===== src/rtl/multi_pwm_if.sv =====
// Control/status bundle for the multi-channel PWM block.
// Master side (software/bus glue) drives run control and parameters,
// slave side (the PWM core) returns the outputs and the counter value.
interface multi_pwm_if #(
    parameter int DATA_WIDTH = 16,
    parameter int NCH        = 4
);
    logic                      i_en;
    logic                      i_mode;
    logic [DATA_WIDTH-1:0]     i_ovf;
    logic [NCH*DATA_WIDTH-1:0] i_dc;
    logic [NCH-1:0]            i_pol;
    logic                      i_upd;
    logic [NCH-1:0]            o_pwm;
    logic                      o_period;
    logic [DATA_WIDTH-1:0]     o_cnt;

    modport master (
        output i_en, i_mode, i_ovf, i_dc, i_pol, i_upd,
        input  o_pwm, o_period, o_cnt
    );

    modport slave (
        input  i_en, i_mode, i_ovf, i_dc, i_pol, i_upd,
        output o_pwm, o_period, o_cnt
    );
endinterface


===== src/rtl/multi_pwm.sv =====
// NCH-channel PWM generator sharing one period counter.
// Edge- or centre-aligned counting, per-channel polarity, and a shadow
// register set that only becomes active on a period boundary (or while
// stopped) so parameter updates never produce a truncated pulse.
module multi_pwm #(
    parameter int DATA_WIDTH = 16,
    parameter int NCH        = 4
) (
    input  logic      i_clk,
    input  logic      i_rst_n,
    multi_pwm_if.slave bus
);
    typedef logic [DATA_WIDTH-1:0] cnt_t;

    // shadow and active parameter sets
    logic                            r_sh_mode, r_act_mode;
    cnt_t                            r_sh_ovf, r_act_ovf;
    logic [NCH-1:0][DATA_WIDTH-1:0]  r_sh_dc, r_act_dc;
    logic [NCH-1:0]                  r_sh_pol, r_act_pol;
    logic                            r_pend;

    // counter state
    cnt_t           r_cnt;
    logic           r_dir_up;
    logic           r_pe;       // r_cnt currently holds the first count of a period
    logic [NCH-1:0] r_pwm;
    logic           r_period;

    cnt_t           w_cnt_nxt;
    logic           w_dir_nxt;
    logic           w_edge;
    logic           w_period_end;
    logic           w_load;
    logic [NCH-1:0] w_raw;

    // next count; centre mode with ovf=0 degenerates to edge counting
    always_comb begin
        w_edge    = ~r_act_mode | (r_act_ovf == '0);
        w_cnt_nxt = '0;
        w_dir_nxt = 1'b1;
        if (w_edge || (r_cnt > r_act_ovf)) begin
            // also catches an out-of-range count in centre mode
            w_cnt_nxt = (r_cnt >= r_act_ovf) ? '0 : r_cnt + cnt_t'(1);
        end else if (r_dir_up) begin
            if (r_cnt == r_act_ovf) begin
                w_cnt_nxt = r_cnt - cnt_t'(1);
                w_dir_nxt = 1'b0;
            end else begin
                w_cnt_nxt = r_cnt + cnt_t'(1);
            end
        end else begin
            w_cnt_nxt = (r_cnt == '0) ? '0 : r_cnt - cnt_t'(1);
            w_dir_nxt = 1'b0;
        end
        // every return to 0 starts a new period counting up
        if (w_cnt_nxt == '0) begin
            w_dir_nxt = 1'b1;
        end
        w_period_end = bus.i_en & (w_cnt_nxt == '0);
        w_load       = ~bus.i_en | w_period_end;
    end

    // shadow capture and boundary transfer to the active set; a capture on
    // the boundary edge wins over the pend clear so the new values wait a period
    always_ff @(posedge i_clk or negedge i_rst_n) begin
        if (!i_rst_n) begin
            r_sh_mode  <= 1'b0;
            r_sh_ovf   <= '0;
            r_sh_dc    <= '0;
            r_sh_pol   <= '0;
            r_act_mode <= 1'b0;
            r_act_ovf  <= '0;
            r_act_dc   <= '0;
            r_act_pol  <= '0;
            r_pend     <= 1'b0;
        end else begin
            if (w_load && r_pend) begin
                r_act_mode <= r_sh_mode;
                r_act_ovf  <= r_sh_ovf;
                r_act_dc   <= r_sh_dc;
                r_act_pol  <= r_sh_pol;
                r_pend     <= 1'b0;
            end
            if (bus.i_upd) begin
                r_sh_mode <= bus.i_mode;
                r_sh_ovf  <= bus.i_ovf;
                r_sh_dc   <= bus.i_dc;
                r_sh_pol  <= bus.i_pol;
                r_pend    <= 1'b1;
            end
        end
    end

    // period counter; held at 0 counting up while stopped
    always_ff @(posedge i_clk or negedge i_rst_n) begin
        if (!i_rst_n) begin
            r_cnt    <= '0;
            r_dir_up <= 1'b1;
        end else if (!bus.i_en) begin
            r_cnt    <= '0;
            r_dir_up <= 1'b1;
        end else begin
            r_cnt    <= w_cnt_nxt;
            r_dir_up <= w_dir_nxt;
        end
    end

    // per-channel compare against the active duty
    for (genvar k = 0; k < NCH; k++) begin : g_ch
        assign w_raw[k] = (r_cnt < r_act_dc[k]);
    end

    // registered outputs; o_period lines up with the o_pwm sample of count 0
    always_ff @(posedge i_clk or negedge i_rst_n) begin
        if (!i_rst_n) begin
            r_pwm    <= '0;
            r_period <= 1'b0;
            r_pe     <= 1'b1;
        end else if (!bus.i_en) begin
            r_pwm    <= r_act_pol;
            r_period <= 1'b0;
            r_pe     <= 1'b1;
        end else begin
            r_pwm    <= w_raw ^ r_act_pol;
            r_period <= r_pe;
            r_pe     <= w_period_end;
        end
    end

    assign bus.o_pwm    = r_pwm;
    assign bus.o_period = r_period;
    assign bus.o_cnt    = r_cnt;
endmodule


===== src/flat_wrapper.sv =====
// flat-port wrapper written by rule: the top's interface ports become plain ports
module multi_pwm_flat 
#(
    parameter int DATA_WIDTH = 16,
    parameter int NCH        = 4
)
  (i_clk, i_rst_n, bus_i_en, bus_i_mode, bus_i_ovf, bus_i_dc, bus_i_pol, bus_i_upd, bus_o_pwm, bus_o_period, bus_o_cnt);
  multi_pwm_if #(.DATA_WIDTH(DATA_WIDTH), .NCH(NCH)) bus_i ();
  input  logic i_clk;
  input  logic i_rst_n;
  input wire logic [$bits(bus_i.i_en)-1:0] bus_i_en;
  input wire logic [$bits(bus_i.i_mode)-1:0] bus_i_mode;
  input wire logic [$bits(bus_i.i_ovf)-1:0] bus_i_ovf;
  input wire logic [$bits(bus_i.i_dc)-1:0] bus_i_dc;
  input wire logic [$bits(bus_i.i_pol)-1:0] bus_i_pol;
  input wire logic [$bits(bus_i.i_upd)-1:0] bus_i_upd;
  output wire logic [$bits(bus_i.o_pwm)-1:0] bus_o_pwm;
  output wire logic [$bits(bus_i.o_period)-1:0] bus_o_period;
  output wire logic [$bits(bus_i.o_cnt)-1:0] bus_o_cnt;
  assign bus_i.i_en = bus_i_en;
  assign bus_i.i_mode = bus_i_mode;
  assign bus_i.i_ovf = bus_i_ovf;
  assign bus_i.i_dc = bus_i_dc;
  assign bus_i.i_pol = bus_i_pol;
  assign bus_i.i_upd = bus_i_upd;
  assign bus_o_pwm = bus_i.o_pwm;
  assign bus_o_period = bus_i.o_period;
  assign bus_o_cnt = bus_i.o_cnt;
  multi_pwm #(.DATA_WIDTH(DATA_WIDTH), .NCH(NCH)) u_core (.i_clk(i_clk), .i_rst_n(i_rst_n), .bus(bus_i));
endmodule

===== config.mk =====
export PLATFORM = asap7
export DESIGN_NAME = multi_pwm_flat
export DESIGN_NICKNAME = d
export VERILOG_FILES = /design/src/rtl/multi_pwm_if.sv /design/src/rtl/multi_pwm.sv /design/src/flat_wrapper.sv
export SDC_FILE = /design/constraint.sdc
export NUM_CORES = 1
export LEC_CHECK = 0
export BUFFER_PORTS_ARGS = -buffer_cell BUFx4_ASAP7_75t_R
export CAP_MARGIN = 20
export CORE_UTILIZATION = 40
export CORNER = WC
export CTS_BUF_LIST = BUFx4_ASAP7_75t_R BUFx8_ASAP7_75t_R
export CTS_CLUSTER_SIZE = 10
export DETAILED_ROUTE_END_ITERATION = 10
export PLACE_DENSITY = 0.59
export SYNTH_ARGS = -nofsm -noshare
export SYNTH_HDL_FRONTEND = slang
export SYNTH_SLANG_ARGS = --single-unit
export TNS_END_PERCENT = 1

===== constraint.sdc =====
# times in ps, capacitances in fF
create_clock -name i_clk -period 790 [get_ports i_clk]
set_input_delay 158 -clock i_clk [delete_from_list [all_inputs] [get_ports i_clk]]
set_output_delay 158 -clock i_clk [all_outputs]
set_load 2 [all_outputs]

; ---- Word level (Yosys, flattened, before mapping)
; Cells that the tools add are included.
[classes]
n_reduce_logical = 6
magnitude_cmp = 6
mux = 16
n_eq_ne = 1
bitwise_logic = 6
n_addsub = 2
[ops]
columns = operator, n
row1 = $mux W16, 6
row2 = $lt A16 B16 Y1, 4
row3 = $logic_not A16 Y1, 3
row4 = $add A16 B1 Y16 const B, 1
row5 = $eq A16 B16 Y1, 1
row6 = $ge A16 B16 Y1, 1
row7 = $gt A16 B16 Y1, 1
row8 = $sub A16 B1 Y16 const B, 1
row9 = $mux W1, 9
row10 = $mux W4, 1
row11 = $xor A4 B4 Y4, 1
row12 = $not A1 Y1, 2
row13 = $or A1 B1 Y1, 2
row14 = $reduce_bool A2 Y1, 1
row15 = $and A1 B1 Y1, 1
row16 = $logic_and A1 B1 Y1, 1
row17 = $logic_or A1 B1 Y1, 1
[totals]
in_bits = 89
elab_cells = 57
out_inout_bits = 21
regBits = 194

; ---- Depth between registers and ports, before layout
; Gate-level depths: netlist (run 1).
[depth]
depth_word = 10
depth_mapped = 16
depth_no_buf = 11

; ---- Worst setup path before layout (run 1)
; Ideal clock, no wire load.
[synth_timing]
kind = reg-to-reg
from = register u_core.r_cnt[1] (netlist: u_core.bus.o_cnt[1])
to = register u_core.r_act_dc[29] (netlist name)
setup_slack_ps = -105.4
t_required_ps = 755.9
t_arrival_ps = 861.3
n_path_buf = 3
setup_time_ps = 34.1
stages_incl_launch_ff = 15
synth_period_minus_slack_ps = 895.4
cell_sequence = DFFASRHQNx1 -> BUFx3 -> OR5x1 -> OR5x1 -> OR5x1 -> NOR2x1 -> XNOR2x2 -> OA21x2 -> AO32x1 -> OR3x1 -> OR4x1 -> NOR3x1 -> BUFx3 -> BUFx2 -> OA221x2
[synth_between]
elab_chain_len = 8
word_cells_on_any_way = 16
cone_classes = add/sub: 2 / order compare: 2 / eq/ne: 1 / mux: 5 / bitwise: 2 / reduce/logical: 4
[synth_rtl]
columns = item, line
row1 = from (decl), multi_pwm.sv:23  ; cnt_t r_cnt;
row2 = from (signal assigned), multi_pwm.sv:103  ; r_cnt <= w_cnt_nxt;
row3 = $sub A16 B1 Y16 (tied with other cells), "multi_pwm.sv:46, multi_pwm.sv:52"
row4 = "$mux W16, on equally long branches", "multi_pwm.sv:52, multi_pwm.sv:45"
row5 = $mux W16, multi_pwm.sv:44  ; end else if (r_dir_up) begin
row6 = $mux W16 *, multi_pwm.sv:41  ; if (w_edge || (r_cnt > r_act_ovf)) begin
row7 = $logic_not A16 Y1 *, multi_pwm.sv:59  ; w_period_end = bus.i_en & (w_cnt_nxt == '0);
row8 = $and A1 B1 Y1 *, multi_pwm.sv:59
row9 = $or A1 B1 Y1 *, multi_pwm.sv:60  ; w_load = ~bus.i_en | w_period_end;
row10 = $logic_and A1 B1 Y1 *, multi_pwm.sv:77  ; if (w_load && r_pend) begin
row11 = to (signal assigned), multi_pwm.sv:80  ; r_act_dc <= r_sh_dc;
row12 = to (decl), multi_pwm.sv:18  ; logic [NCH-1:0][DATA_WIDTH-1:0] r_sh_dc, r_act_dc;
; Every way passes the cells marked *; elsewhere a longest branch is shown, timed or not.
; A chain may end at the register's enable or synchronous reset.

; ---- Worst setup path in the final report (run 1)
[layout_timing]
from = register u_core.r_cnt[1] (netlist: u_core.bus.o_cnt[1])
to = register u_core.r_act_ovf[3]
[layout_between]
elab_chain_len = 8
word_cells_on_any_way = 16
cone_classes = add/sub: 2 / order compare: 2 / eq/ne: 1 / mux: 5 / bitwise: 2 / reduce/logical: 4
[layout_rtl]
columns = item, line
row1 = $sub A16 B1 Y16 (tied with other cells), "multi_pwm.sv:46, multi_pwm.sv:52"
row2 = "$mux W16, on equally long branches", "multi_pwm.sv:52, multi_pwm.sv:45"
row3 = $mux W16, multi_pwm.sv:44
row4 = $mux W16 *, multi_pwm.sv:41
row5 = $logic_not A16 Y1 *, multi_pwm.sv:59
row6 = $and A1 B1 Y1 *, multi_pwm.sv:59
row7 = $or A1 B1 Y1 *, multi_pwm.sv:60
row8 = $logic_and A1 B1 Y1 *, multi_pwm.sv:77
row9 = to (signal assigned), multi_pwm.sv:79  ; r_act_ovf <= r_sh_ovf;
row10 = to (decl), multi_pwm.sv:17  ; cnt_t r_sh_ovf, r_act_ovf;
; Marked as above.

==> results of run 1 <==
==> final timing paths <==
kind,from,cells after the start,endpoint
max,u_core.bus.o_cnt[1],13,u_core.r_act_ovf[3]
min,i_rst_n,1,u_core.r_sh_dc[22]
max reg2reg,u_core.bus.o_cnt[1],13,u_core.r_act_ovf[3]
min reg2reg,u_core.r_pe,1,u_core.bus.o_period
max in group asynchronous,i_rst_n,2,u_core.r_act_dc[39]
min in group i_clk,bus_i_ovf[3],2,u_core.r_sh_ovf[3]
==> final cells by class <==
cell class,count,area [um2],share of cell area (%)
clock buffers,21,3.53,1.66
clock inverters,9,0.700,0.329
inverters,48,2.17,1.02
multi-input cells,838,95.6,45.0
flip-flops and latches,194,73.5,34.6
well taps,154,4.49,2.11
tie cells,194,8.49,3.99
repair buffers,239,24.1,11.3
==> power groups by stage <==
stage | combinational, mW | clock [mW] | sequential, mW
floorplan | 0.414 | 0 | 0.379
global placement | 0.495 | 0 | 0.387
detailed placement | 0.499 | 0 | 0.388
CTS | 0.544 | 0.155 | 0.383
global route | 0.570 | 0.163 | 0.389
finish | 0.547 | 0.151 | 0.383
==> per-layer routing <==
metal	vias up	share of wire, %	track usage (%)
M1	4606	-	-
M2	7065	40	22.4
M3	598	49	18.7
M4	102	8.4	2.95
M5	0	2.7	2.36
M6	0	0	0
M7	-	0	0
==> layout by cell type (no fill, tap or decap), types with 4 or more instances in the layout <==
cell	instances
MAJx2	13
DFFASRHQNx1	194
OA22x2	10
OAI21x1	10
TIEHIx1	194
AOI22x1	4
OA21x2	20
AO32x1	4
BUFx2	88
NAND2x1	271
BUFx8	21
BUFx6f	15
AND3x1	19
BUFx3	14
OR3x1	15
AND4x1	16
OA221x2	88
INVx1	45
OA211x2	22
BUFx4	108
XNOR2x2	39
INVx3	4
INVx4	5
NOR2x1	90
BUFx12f	10
AO21x1	112
AND5x1	4
XOR2x2	5
AO22x1	14
AND2x2	33
OR2x2	13
AO221x1	8
==> registers in the layout (all words and copies together), names as in the netlist <==
register / count
u_core.bus.o_cnt: 16
u_core.bus.o_period: 1
u_core.bus.o_pwm: 4
u_core.r_act_dc: 64
u_core.r_act_mode: 1
u_core.r_act_ovf: 16
u_core.r_act_pol: 4
u_core.r_dir_up: 1
u_core.r_pe: 1
u_core.r_pend: 1
u_core.r_sh_dc: 64
u_core.r_sh_mode: 1
u_core.r_sh_ovf: 16
u_core.r_sh_pol: 4
==> worst max-delay path, cell delays in order, from the launching register on <==
cell and delay [ps]:
DFFASRHQNx1 98, OR5x1 83, OR5x1 73, BUFx2 44, OR3x1 56, XNOR2x2 46, AO21x1 31, AO32x1 56
OR3x1 48, OR4x1 72, OA31x2 56, BUFx6f 44, BUFx6f 38, OA221x2 53
==> cell families (layout without fill, tap and decap cells) <==
group | Yosys count | in the layout | share of synthesized area (%)
AO/OA/AOI/OAI | 309 | 309 | 24.9
XOR/XNOR | 45 | 45 | 4.06
adder cells (fa/ha/maj) | 13 | 13 | 0.958
buffers and inverters | 141 | 317 | 5.21
flip-flops | 194 | 194 | 41.3
other | 1 | 194 | 0.0246
AND/OR/NAND/NOR | 471 | 471 | 23.5
==> per-stage QoR <==
step / cells / cell area (um2) / worst slack [ps] / utilization (%) / setup TNS (ps)
4_1_cts: 1696 / 212 / -19.1 / 48.4 / -1097
3_5_place_dp: 1651 / 205 / -21.3 / 46.7 / -1462
3_3_place_gp: 1651 / 205 / -16.7 / 46.7 / -1166
6_report: 1697 / 213 / -23.1 / 48.5 / -1452
5_1_grt: 1697 / 213 / -32.7 / 48.5 / -2202
2_1_floorplan: 1367 / 187 / -63.5 / - / -4944
==> what timing repair did <==
| action | 4_1_cts | 5_1_grt |
|---|---|---|
| gates cloned | 6 | 0 |
| hold buffers | 0 | 0 |
| resized for setup | 41 | 7 |
| pin swaps | 8 | 6 |
| setup endpoints to repair | 87 | 88 |
| setup buffers | 9 | 1 |
==> impl_metrics.ini, run 1 <==
[synthesis]
ys.warnings.count = 1
synth_seq_cells = 194
synth-async-reset-ratio_pct = 100
synth_top_area_share_pct = 41.3
yosysMostFrequentCell = NAND2x1
synth_ff_type = DFFASRHQNx1
synth_area_leaders = DFFASRHQNx1, NAND2x1, OA221x2
syn_area_um2 = 178
synth_top_cell_by_area = DFFASRHQNx1
ys_types = 41
synthCells = 1174
syn_avg_cell_area_um2 = 0.152
yosysSeqAreaShare_pct = 41.3
synth_commonest_cells = NAND2x1, DFFASRHQNx1, AO21x1

[timing]
max_freq_mhz = 1230
final.min_clock_period_ps = 813
finalSetupViolations = 87
fin_hold_ws_ps = 37.7
drv_slew = 0
rsz0062_at_grt = yes
relSlewSlack_pct = 24.6
setup_ws_ps = -23.1
worst_slew_pin_slew_ps = 241
fin_crit_sh_pct = 103
final-hold-violation-count = 0
clock_skew_ps = 7.91

[drt]
avgViaCountPerCell = 7.29
drtAntennaViolNets = 0
drtPass1Iterations = 4
route.vias.total = 12371
drtIter0Drc = 282
drt_wl_total_um = 4120
wl_per_cell_um = 2.43
route.m4.wl_um = 344
drc_errors = 0
wl_m3_um = 2020
routedLengthm2_um = 1640

[pwr]
p_total_mw = 1.08
vdd_drop_max_mv = 1.44
share_comb_of_total_power_pct = 50.6
p_leak_nw = 2070
p_sw_mw = 0.412
p_int_mw = 0.667
p_sw_share_pct = 38.1
seq_power_share_pct = 35.4
clkPwrFrac_pct = 14.0
power.density_nw_per_um2 = 5090

[die]
ios = 110
coreArea_um2 = 438
start_util_pct = 40.7
dieArea_um2 = 533
dieHeight_um = 23.1
row_count = 77
fp.dieW_um = 23.1

[critical_path]
arrival_ps = 932
rrSetupSlack_ps = -23
cp_max_fo = 6
path_class = reg -> reg
start_kind = flop
required_ps = 909
end_kind = flop

[global_routing]
grt_pass1_wl_um = 6310
grt_pass1_vias = 11515
grt_max_degree = 81
gr-usage-all-layers_pct = 9.47
overflow = 0

[clocking]
clkTransAtPathRegs_ps = 28
cts_made_buffers = 17
tritoncts = done
cts_max_path_buffers = 2
cts_num_sinks = 194
clockRootBuffer = BUFx4
clkLatencyLatePin_ps = 128
htreeDepth = 4

[hold_path]
hp-class = in -> async

[cells_and_area]
antenna_cells = 0
fillCellCount = 2268
area.growth.synth_to_final_pct = 19.4
drive_gt1_share_pct = 34.1
nets = 1621

[run_status]
status = finished, violations left
violations = setup timing

[placement]
place_congestion = 0.615
dpl.hpwl_um = 2910
port_buffers = 109

[job]
maxCapViolCount = 0
No activity file was read; power rests on OpenSTA's default activity.
==> run 2: changes to the inputs <==
--- a/config.mk
+++ b/config.mk
@@ -13,6 +13,7 @@
 export CTS_CLUSTER_SIZE = 10
 export DETAILED_ROUTE_END_ITERATION = 10
 export PLACE_DENSITY = 0.59
+export RECOVER_POWER = 100
 export SYNTH_ARGS = -nofsm -noshare
 export SYNTH_HDL_FRONTEND = slang
 export SYNTH_SLANG_ARGS = --single-unit
==> impl_metrics.ini, run 2 (same netlist as run 1, synthesis figures left out) <==
[run_status]
status = finished, violations left
violations = slew limit, setup timing

[critical_path]
r2r.worst_path.cells = 13
start_kind = flop
arrival_ps = 940
critPathCapture = u_core.r_act_ovf[3]
slowest_delay_ps = 101
r2r-end = u_core.r_act_ovf[3]
crit_chain = OR5x1 > OR5x1 > BUFx2 > OR3x1 > XNOR2x2 > AO21x1 > AO32x1 > OR3x1 > OR4x1 > OA31x2 > BUFx6f > BUFx6f > OA221x2
required_ps = 909
cp_max_fo = 6
reg2reg_from = u_core.bus.o_cnt[1]
end_kind = flop
cp-startpoint = u_core.bus.o_cnt[1]
rrSetupSlack_ps = -31
critPathSlowestCell = DFFASRHQNx1
path_class = reg -> reg

[clocking]
clkTransAtPathRegs_ps = 30
cts_max_path_buffers = 2
htreeDepth = 4
tritoncts = done
clockRootBuffer = BUFx4
clkLatencyLatePin_ps = 128
cts_num_sinks = 194
cts_made_buffers = 17

[pwr]
p_leak_nw = 2060
power.density_nw_per_um2 = 5100
vdd_drop_max_mv = 1.44

[job]
maxCapViolCount = 0

[timing]
rsz0062_at_grt = yes
setup_ws_ps = -31.0
finalSetupViolations = 88
fin_crit_sh_pct = 104
max_freq_mhz = 1220
clock_skew_ps = 7.94
relSlewSlack_pct = -70.6
final.min_clock_period_ps = 821
fin_hold_ws_ps = 68.0
drv_slew = 326
final-hold-violation-count = 0
worst_slew_pin_slew_ps = 546

[hold_path]
hp-class = in -> reg

[drt]
drc_errors = 0
drtPass1Iterations = 4
drt_wl_total_um = 4120
drtIter0Drc = 315
avgViaCountPerCell = 7.32
route.vias.total = 12429
drtAntennaViolNets = 0
wl_per_cell_um = 2.43

[placement]
place_inst = 1651
port_buffers = 109
place_congestion = 0.615
dpl.hpwl_um = 2910

[cells_and_area]
nets = 1621
antenna_cells = 0
layout_common_cells = NAND2x1, DFFASRHQNx1, TIEHIx1
area.growth.synth_to_final_pct = 19.1
layoutNonFillerInstCount = 1697
drive_gt1_share_pct = 34.1
layout_commonest_cell = NAND2x1
reg.largest.list = u_core.r_act_dc: 64 flops, u_core.r_sh_dc: 64 flops
fin_util_pct = 48.4

[die]
fp.dieW_um = 23.1
ios = 110
dieArea_um2 = 533
row_count = 77
dieHeight_um = 23.1
start_util_pct = 40.7
coreArea_um2 = 438

[global_routing]
grt_pass1_vias = 11515
grt_pass1_wl_um = 6310
overflow = 0
grt_max_degree = 81
gr-usage-all-layers_pct = 9.47
==> run 2: cell types whose count changed in the layout (fill, tap and decap cells not counted) <==
cell    delta
BUFx6f     -2
BUFx3      -5
BUFx8      -2
BUFx2     +10
BUFx5      -1
==> run 2: critical path, delay by kind of cell, from the launching register on <==
kind / cells / cell delay, ps
xor+xnor: 1 / 46
compound gates: 4 / 198
buf+inv: 3 / 126
simple gates: 5 / 334
flops: 1 / 101
==> run 2: layout make-up <==
cell class | instances | area, um2
sequential | 194 | 73.5
multi-input combinational | 838 | 95.6
timing repair buffer | 239 | 23.6
fill | 2277 | 226
tie | 194 | 8.49
tap | 154 | 4.49
inverter | 48 | 2.17
clock buffer | 21 | 3.53
clock inverter | 9 | 0.700
==> run 2: metrics by stage <==
step / setup WS [ps] / cell area, um2 / total power, mW / setup TNS, ps
floorplan: -63.5 / 187 / 0.793 / -4944
global placement: -16.7 / 205 / 0.882 / -1166
detailed placement: -21.3 / 205 / 0.887 / -1462
CTS: -19.1 / 212 / 1.08 / -1097
global route: -32.7 / 212 / 1.12 / -2259
finish: -31.0 / 212 / 1.08 / -1998
==> run 2: what timing repair did <==
item / CTS / global route
pin swaps: 8 / 6
gates cloned: 6 / 0
endpoints found under the setup margin: 87 / 88
hold buffers: 0 / 0
setup buffers: 9 / 1
resized for setup: 41 / 7
==> run 2: metal layers <==
metal	vias to the layer above	track usage, %	part of all wire [%]	wire length, um
M1	4606	-	-	-
M2	7117	22.4	40	1650
M3	613	18.7	49	2030
M4	93	2.95	8.0	331
M5	0	2.36	2.6	108
M6	0	0	0	0
M7	-	0	0	0
==> run 2: how the worst min path moves through the flow <==
stage	start	endpoint	cells after the start
final	bus_i_ovf[3]	u_core.r_sh_ovf[3]	2
after floorplan	u_core.r_pe	u_core.bus.o_period	1
after global routing	bus_i_dc[61]	u_core.r_sh_dc[61]	2
after global placement	u_core.r_pe	u_core.bus.o_period	1
after CTS	i_rst_n	u_core.r_sh_dc[20]	1
after detailed placement	u_core.r_pe	u_core.bus.o_period	1
==> run 2: report_power, final <==
group / internal, mW / switching, mW / leakage (nW)
Combinational: 0.295 / 0.250 / 1510
Sequential: 0.301 / 0.0819 / 467
Clock: 0.0711 / 0.0803 / 76.6
==> run 3: changes to the inputs <==
--- a/config.mk
+++ b/config.mk
@@ -9,7 +9,7 @@
 export CAP_MARGIN = 20
 export CORE_UTILIZATION = 40
 export CORNER = WC
-export CTS_BUF_LIST = BUFx4_ASAP7_75t_R BUFx8_ASAP7_75t_R
+export CTS_BUF_LIST = BUFx8_ASAP7_75t_R BUFx16f_ASAP7_75t_R
 export CTS_CLUSTER_SIZE = 10
 export DETAILED_ROUTE_END_ITERATION = 10
 export PLACE_DENSITY = 0.59
==> impl_metrics.ini, run 3 (same netlist as run 1, synthesis figures left out) <==
[cells_and_area]
layoutNonFillerInstCount = 1697
reg.largest.list = u_core.r_act_dc: 64 flops, u_core.r_sh_dc: 64 flops
antenna_cells = 0
fillCellCount = 2267
layout_commonest_cell = NAND2x1
area.growth.synth_to_final_pct = 20.2
layout_common_cells = NAND2x1, DFFASRHQNx1, TIEHIx1
ff_latch_area_um2 = 73.5
drive_gt1_share_pct = 33.8
nets = 1621
fin_util_pct = 48.9
multi_input_area_um2 = 95.2

[die]
coreArea_um2 = 438
row_count = 77
start_util_pct = 40.7
fp.dieW_um = 23.1
ios = 110
dieArea_um2 = 533
dieHeight_um = 23.1

[clocking]
tritoncts = done
cts_max_path_buffers = 2
htreeDepth = 4
cts_made_buffers = 17
cts_num_sinks = 194
clockRootBuffer = BUFx8
clkTransAtPathRegs_ps = 21
clkLatencyLatePin_ps = 119

[timing]
rsz0062_at_grt = yes
clock_skew_ps = 10.9
drv_slew = 266
final-hold-violation-count = 0
max_freq_mhz = 1220
final.min_clock_period_ps = 817
worst_slew_pin_slew_ps = 547
finalSetupViolations = 88
setup_ws_ps = -26.7
relSlewSlack_pct = -70.8
fin_hold_ws_ps = 72.3
fin_crit_sh_pct = 103

[critical_path]
critPathSlowestCell = DFFASRHQNx1
path_depth = 13
arrival_ps = 919
cp_num_buf_inv = 2
crit_chain = OR5x1 > OR5x1 > OR5x1 > NOR2x1 > XNOR2x2 > OA21x2 > AO32x1 > OR3x1 > OR4x1 > OA31x2 > BUFx3 > BUFx12f > OA221x2
crit_top_cell = OR5x1
start_kind = flop
path_class = reg -> reg
required_ps = 892
cp_max_fo = 18
slowest_delay_ps = 94
r2r.worst_path.cells = 13
end_kind = flop
cp_top_family = simple AND/OR/NAND/NOR gates

[pwr]
p_sw_mw = 0.422
seq_power_share_pct = 33.5
share_comb_of_total_power_pct = 47.3
vdd_drop_max_mv = 1.83
p_leak_nw = 2110
p_total_mw = 1.15
p_int_mw = 0.721
power.density_nw_per_um2 = 5360
p_sw_share_pct = 36.9
clkPwrFrac_pct = 19.1

[global_routing]
grt_max_degree = 81
gr-usage-all-layers_pct = 9.43
grt_pass1_vias = 11516
overflow = 0
grt_pass1_wl_um = 6290

[drt]
wl_m3_um = 2030
drtIter0Drc = 321
drc_errors = 0
drtAntennaViolNets = 0
routed.top_layer = M5
drtPass1Iterations = 4
route.vias.total = 12355
routedLengthm2_um = 1650
drt_wl_total_um = 4110
avgViaCountPerCell = 7.28
wl_per_cell_um = 2.42
route.m4.wl_um = 321

[hold_path]
whs_path_depth = 1
hp-class = reg -> reg

[placement]
place_congestion = 0.615
dpl.hpwl_um = 2910
port_buffers = 109
place_inst = 1651

[run_status]
violations = slew limit, setup timing
status = finished, violations left

[job]
maxCapViolCount = 0
==> run 3: changes by cell type in the layout (fill, tap and decap cells not counted), moves of 2 or more <==
cell,before,now
BUFx3,9,15
AND5x1,4,6
BUFx6f,13,11
BUFx4f,1,3
BUFx8,19,4
AND5x2,2,0
BUFx2,98,93
BUFx4,108,106
BUFx16f,0,16
==> run 3: final cells by class <==
cell class / count / area share, %
flip-flops and latches: 194 / 34.4
well taps: 154 / 2.10
clock buffers: 20 / 2.73
clock inverters: 10 / 0.348
tie cells: 194 / 3.97
repair buffers: 239 / 11.0
multi-input cells: 838 / 44.5
inverters: 48 / 1.02
==> run 3: path summary, 6_finish.rpt <==
path / startpoint / endpoint / slack [ps]
min in group asynchronous: i_rst_n / u_core.r_sh_dc[22] / 130
setup reg to reg: u_core.bus.o_cnt[3] / u_core.r_act_dc[62] / -27
setup / recovery: u_core.bus.o_cnt[3] / u_core.r_act_dc[62] / -27
max in group asynchronous: i_rst_n / u_core.r_act_ovf[15] / 259
hold reg to reg: u_core.r_pe / u_core.bus.o_period / 72
hold / removal: u_core.r_pe / u_core.bus.o_period / 72
==> run 3: power by group through the flow <==
stage          Clock, mW  Sequential, mW  Combinational, mW
2_1_floorplan          0           0.379              0.414
3_3_place_gp           0           0.387              0.495
3_5_place_dp           0           0.388              0.499
4_1_cts            0.223           0.384              0.541
5_1_grt            0.231           0.390              0.565
6_report           0.219           0.384              0.542
==> run 3: stage by stage <==
step,worst slack [ps],instance area [um2],setup TNS (ps)
2_1_floorplan,-63.5,187,-4944
3_3_place_gp,-16.7,205,-1166
3_5_place_dp,-21.3,205,-1462
4_1_cts,-19.4,214,-1284
5_1_grt,-34.8,214,-2635
6_report,-26.7,214,-1872
==> run 3: metal layers <==
metal | up-vias | track usage (%)
M7 | - | 0
M6 | 0 | 0
M5 | 0 | 2.29
M4 | 96 | 3.03
M3 | 554 | 18.8
M2 | 7099 | 22.1
M1 | 4606 | -
==> run 3: what timing repair did <==
action	CTS	global route
pin swaps	6	4
hold buffers	0	0
setup endpoints to repair	87	88
gates resized for setup	38	0
setup buffers	8	3
gates cloned	5	0
